<file path="config.mk">
export PLATFORM = asap7
export DESIGN_NAME = riscv_alu_arb
export DESIGN_NICKNAME = d
export VERILOG_FILES = /design/src/rtl/riscv_alu_pkg.sv /design/src/rtl/riscv_rr_arb2.sv /design/src/rtl/riscv_alu_arb.sv
export SDC_FILE = /design/constraint.sdc
export NUM_CORES = 1
export LEC_CHECK = 0
export BUFFER_PORTS_ARGS = -buffer_cell BUFx4_ASAP7_75t_R
export CORE_AREA = 1 1 11.9 12.1
export CORNER = TC
export DETAILED_ROUTE_END_ITERATION = 10
export DIE_AREA = 0 0 12.9 13.1
export PLACE_DENSITY = 0.86
export SLEW_MARGIN = 30
export SYNTH_ARGS = -nofsm -noshare
export SYNTH_HDL_FRONTEND = slang
export SYNTH_SLANG_ARGS = --single-unit
</file>
<file path="constraint.sdc">
# times in ps, capacitances in fF
create_clock -name clk -period 400 [get_ports clk]
set_input_delay 80 -clock clk [delete_from_list [all_inputs] [get_ports clk]]
set_output_delay 80 -clock clk [all_outputs]
set_load 5 [all_outputs]
</file>
<file path="src/rtl/riscv_alu_pkg.sv">
// Shared constants for the ALU arbiter: operation selects, highest legal select
// and requester IDs.
package riscv_alu_pkg;

  localparam int SEL_W = 4;

  localparam logic [SEL_W-1:0] ADD        = 4'd0;
  localparam logic [SEL_W-1:0] SUB        = 4'd1;
  localparam logic [SEL_W-1:0] AND        = 4'd2;
  localparam logic [SEL_W-1:0] OR         = 4'd3;
  localparam logic [SEL_W-1:0] XOR        = 4'd4;
  localparam logic [SEL_W-1:0] UPPER_LOAD = 4'd5;
  localparam logic [SEL_W-1:0] SHIFT_L    = 4'd6;
  localparam logic [SEL_W-1:0] SHIFT_R    = 4'd7;
  localparam logic [SEL_W-1:0] SHIFT_RA   = 4'd8;

  localparam logic [SEL_W-1:0] OP_MAX = SHIFT_RA;

  localparam logic REQ_EXE = 1'b0;
  localparam logic REQ_AGU = 1'b1;

endpackage

</file>
<file path="src/rtl/riscv_rr_arb2.sv">
// Two-way round-robin arbiter: on contention the requester that did not win
// last time gets the one-hot grant.
module riscv_rr_arb2 (
  input  logic [1:0] valid,
  input  logic       enable,
  input  logic       last_grant,
  output logic [1:0] grant
);

  always_comb begin
    grant    = 2'b00;
    grant[0] = enable & valid[0] & (~valid[1] | last_grant);
    grant[1] = enable & valid[1] & (~valid[0] | ~last_grant);
  end

endmodule

</file>
<file path="src/rtl/riscv_alu_arb.sv">
// Shares one combinational ALU between the execute stage (req0) and the
// address/branch helper (req1); results land in a one-entry tagged register.
module riscv_alu_arb #(
  parameter int                    DATA_WIDTH = 32,
  parameter int                    SEL_WIDTH  = 4,
  parameter logic [SEL_WIDTH-1:0]  OP_MAX     = SEL_WIDTH'(riscv_alu_pkg::OP_MAX)
) (
  input  logic                  clk,
  input  logic                  rst,
  input  logic                  req0_valid,
  output logic                  req0_ready,
  input  logic [DATA_WIDTH-1:0] req0_in1,
  input  logic [DATA_WIDTH-1:0] req0_in2,
  input  logic [DATA_WIDTH-1:0] req0_imm,
  input  logic [SEL_WIDTH-1:0]  req0_sel,
  input  logic                  req1_valid,
  output logic                  req1_ready,
  input  logic [DATA_WIDTH-1:0] req1_in1,
  input  logic [DATA_WIDTH-1:0] req1_in2,
  input  logic [DATA_WIDTH-1:0] req1_imm,
  input  logic [SEL_WIDTH-1:0]  req1_sel,
  output logic [DATA_WIDTH-1:0] alu_in1,
  output logic [DATA_WIDTH-1:0] alu_in2,
  output logic [DATA_WIDTH-1:0] alu_imm,
  output logic [SEL_WIDTH-1:0]  alu_sel,
  input  logic [DATA_WIDTH-1:0] alu_out,
  output logic                  rsp_valid,
  input  logic                  rsp_ready,
  output logic                  rsp_id,
  output logic [DATA_WIDTH-1:0] rsp_data,
  output logic                  rsp_err
);
  import riscv_alu_pkg::*;

  logic                  r_rsp_valid;
  logic                  r_rsp_id;
  logic [DATA_WIDTH-1:0] r_rsp_data;
  logic                  r_rsp_err;
  logic                  r_last_grant;

  logic                  w_can_accept;
  logic                  w_enable;
  logic [1:0]            w_grant;
  logic                  w_any_grant;
  logic                  w_illegal;

  // Drain and refill in the same cycle keeps one op per clock.
  assign w_can_accept = ~r_rsp_valid | rsp_ready;
  assign w_enable     = w_can_accept & ~rst;

  riscv_rr_arb2 u_arb (
    .valid      ({req1_valid, req0_valid}),
    .enable     (w_enable),
    .last_grant (r_last_grant),
    .grant      (w_grant)
  );

  assign req0_ready  = w_grant[0];
  assign req1_ready  = w_grant[1];
  assign w_any_grant = |w_grant;

  // Idle bus is parked at zero / ADD so the ALU does not toggle.
  always_comb begin
    alu_in1 = '0;
    alu_in2 = '0;
    alu_imm = '0;
    alu_sel = SEL_WIDTH'(ADD);
    if (w_grant[0]) begin
      alu_in1 = req0_in1;
      alu_in2 = req0_in2;
      alu_imm = req0_imm;
      alu_sel = req0_sel;
    end else if (w_grant[1]) begin
      alu_in1 = req1_in1;
      alu_in2 = req1_in2;
      alu_imm = req1_imm;
      alu_sel = req1_sel;
    end
  end

  assign w_illegal = (alu_sel > OP_MAX);

  always_ff @(posedge clk or posedge rst) begin
    if (rst) begin
      r_rsp_valid  <= 1'b0;
      r_rsp_id     <= REQ_EXE;
      r_rsp_data   <= '0;
      r_rsp_err    <= 1'b0;
      r_last_grant <= REQ_AGU;
    end else if (w_any_grant) begin
      r_rsp_valid  <= 1'b1;
      r_rsp_id     <= w_grant[1];
      r_last_grant <= w_grant[1];
      r_rsp_data   <= w_illegal ? '0 : alu_out;
      r_rsp_err    <= w_illegal;
    end else if (r_rsp_valid && rsp_ready) begin
      r_rsp_valid  <= 1'b0;
    end
  end

  assign rsp_valid = r_rsp_valid;
  assign rsp_id    = r_rsp_id;
  assign rsp_data  = r_rsp_data;
  assign rsp_err   = r_rsp_err;

endmodule

</file>
==> reports/metrics.csv <==
metric;value;unit
reg2reg_slack;88;ps
vias;5941;
critPathBufInv;2;
cpMaxStageDelayCell;DFFASRHQNx1;
async_reset_ff_frac;1.00;
path_max_fanout;26;
overflow;0;
die_w;12.9;µm
wl_per_cell;3.00;µm
routed-wl-m4;686;µm
p_leak;80.2;nW
maxSlewViolCount;0;
cts-htree-levels;2;
worstPathRequired;320;ps
holdBufCountCts;0;
status;finished, final reports clean;
m2_length;636;µm
ios;374;
grt_pass1_wl;3320;µm
num_rows;40;
clk_pin_slew;22;ps
grt_setup_unrepaired;yes;
timing.rr.end;rsp_data[0];
crit_type;reg2out;
hp-class;in2async;
numCtsBuffers;5;
hpwl;2040;µm
nets;961;
finalClockSkew;3.44;ps
syn_area;42.7;µm²
crit_arrival;316;ps
post_synth.cell_area_avg;0.125;µm²
worst_slack;4.20;ps
startpoint_type;flop;
cts-root-buf;BUFx4;
grt_max_degree;79;
drtAntennaViolNets;0;
syn2layout_area_growth;95.7;%
finalSetupViolations;0;
max_stage_delay;69;ps
drc_errors;0;
cts_tree;built;
ys_types;24;
crit_path_end_kind;output port;
synthAdderAreaFrac;0;
routed_wirelength;2410;µm
r2r-start;r_last_grant;
die_y;13.1;µm
peakVddDrop;4.49;mV
syn_inst;342;
max_slew_margin;0.592;
grt_pass1_vias;5530;
clk_latency;55;ps
seq_area_frac_synth;0.320;
grt_usage;0.164;
reg2reg_depth;5;
pre_cts_ws;25.7;ps
synth_comb_area_leader;compound AO/OA/AOI/OAI gates;
tightest_slew;131;ps
post-route-period-util;0.989;
wl_m3;859;µm
critPathTopFamily;simple AND/OR/NAND/NOR gates;
synth_xor_area_frac;0;
gp_congestion;0.652;
portBuffers;373;
layout_commonest_cell;BUFx4;
yosysWarnings;1;
finalCriticalPeriod;396;ps
via_per_inst;7.38;
dieArea;169;µm²
crit_chain;OR2x2 -> AND4x2 -> BUFx3 -> AO32x1 -> BUFx4;
powerDensity;6900;nW/µm²
first_pass_iters;4;
diodes;0;
synth_ff_type;DFFASRHQNx1;
ys_ff_latch;36;
cts_num_sinks;36;
drv_cap;0;
max_freq;2530;MHz
start_util;0.364;
whs;34.8;ps
hold_viol;0;
synth-simple-area-share;0.159;
coreArea;117;µm²
synth_compound_area_frac;0.389;
cts.path.max_buffers;2;
final_cell_mix;378 x BUFx4, 99 x AO32x1, 40 x INVx1;
post_route_cells_drive_above_1_share;0.647;
drt_iter0_drc;157;
## per-layer routing
layer	vias to the layer above	global-route usage
M7	-	0
M6	2	0
M5	2	0.0835
M4	196	0.193
M3	799	0.245
M2	2894	0.314
M1	2048	-
## per-stage QoR
step / total power [mW] / setup TNS [ps] / cell area, µm² / utilization / instances
detailed placement: 0.502 / 0 / 82.2 / 0.702 / 795
finish: 0.576 / 0 / 83.5 / 0.713 / 805
floorplan: 0.346 / 0 / 44.2 / - / 377
CTS: 0.574 / 0 / 83.3 / 0.710 / 804
global route: 0.591 / -22.1 / 83.5 / 0.713 / 805
global placement: 0.499 / 0 / 82.2 / 0.702 / 795
## kinds of logic after synthesis
family,count (synthesis)
AOI/OAI and AO/OA,141
buffers and inverters,88
DFF,36
and+or+nand+nor,76
other,1
## power by group
| part | switching [mW] | leakage [nW] | total [mW] | internal (mW) |
|---|---|---|---|---|
| registers | 0.0173 | 6.64 | 0.142 | 0.125 |
| logic | 0.178 | 72.5 | 0.362 | 0.184 |
| clock network | 0.0352 | 1.05 | 0.0717 | 0.0365 |
| total | 0.231 | 80.2 | 0.576 | 0.345 |
## synth_stat cells, types with 2 or more instances
cell type	n	share of area
OR2x2	33	0.068
BUFx2	34	0.058
OAI21x1	3	0.0082
BUFx3	8	0.016
INVx2	2	0.0027
OA211x2	33	0.090
DFFASRHQNx1	36	0.32
AO32x1	99	0.27
INVx1	40	0.041
BUFx6f	4	0.014
NAND2x1	36	0.074
AND2x2	2	0.0041
## worst max path at each step
| stage | from | to | cells after the start |
|---|---|---|---|
| 2_1_floorplan | rst | alu_in1[18] | 5 |
| 3_3_place_gp | rsp_ready | req1_ready | 7 |
| 3_5_place_dp | rsp_ready | req1_ready | 7 |
| 4_1_cts | rsp_valid | req1_ready | 6 |
| 5_1_grt | rsp_valid | alu_in2[28] | 5 |
| 6_report | rsp_valid | alu_in1[19] | 5 |
## layout make-up
type / count / area, µm²
Sequential cell: 36 / 13.6
Multi-Input combinational cell: 217 / 23.5
Inverter: 42 / 1.87
Tap cell: 80 / 2.33
Clock inverter: 1 / 0.0729
Clock buffer: 7 / 0.787
Tie cell: 36 / 1.57
Fill cell: 608 / 33.7
Timing Repair Buffer: 386 / 39.8
## what timing repair did
action / CTS / global route
resized for setup: 2 / 4
gates cloned: 0 / 0
setup buffers: 1 / 1
pin swaps: 0 / 1
endpoints found under the setup margin: 83 / 86
## worst reg2reg max path: cells and delay by family, from the launching register on
kind                   cells  stage delay (ps)
flip-flops                 1               74
buffers and inverters      1               32
AND/OR/NAND/NOR            2               67
AO/OA/AOI/OAI              2              133
## flip-flops by register name, summed over array words and instances (netlist names)
| name | count |
|---|---|
| rsp_data | 32 |
| r_last_grant | 1 |
| rsp_err | 1 |
| rsp_id | 1 |
| rsp_valid | 1 |
Note: power is estimated with default switching activity, not from simulation.
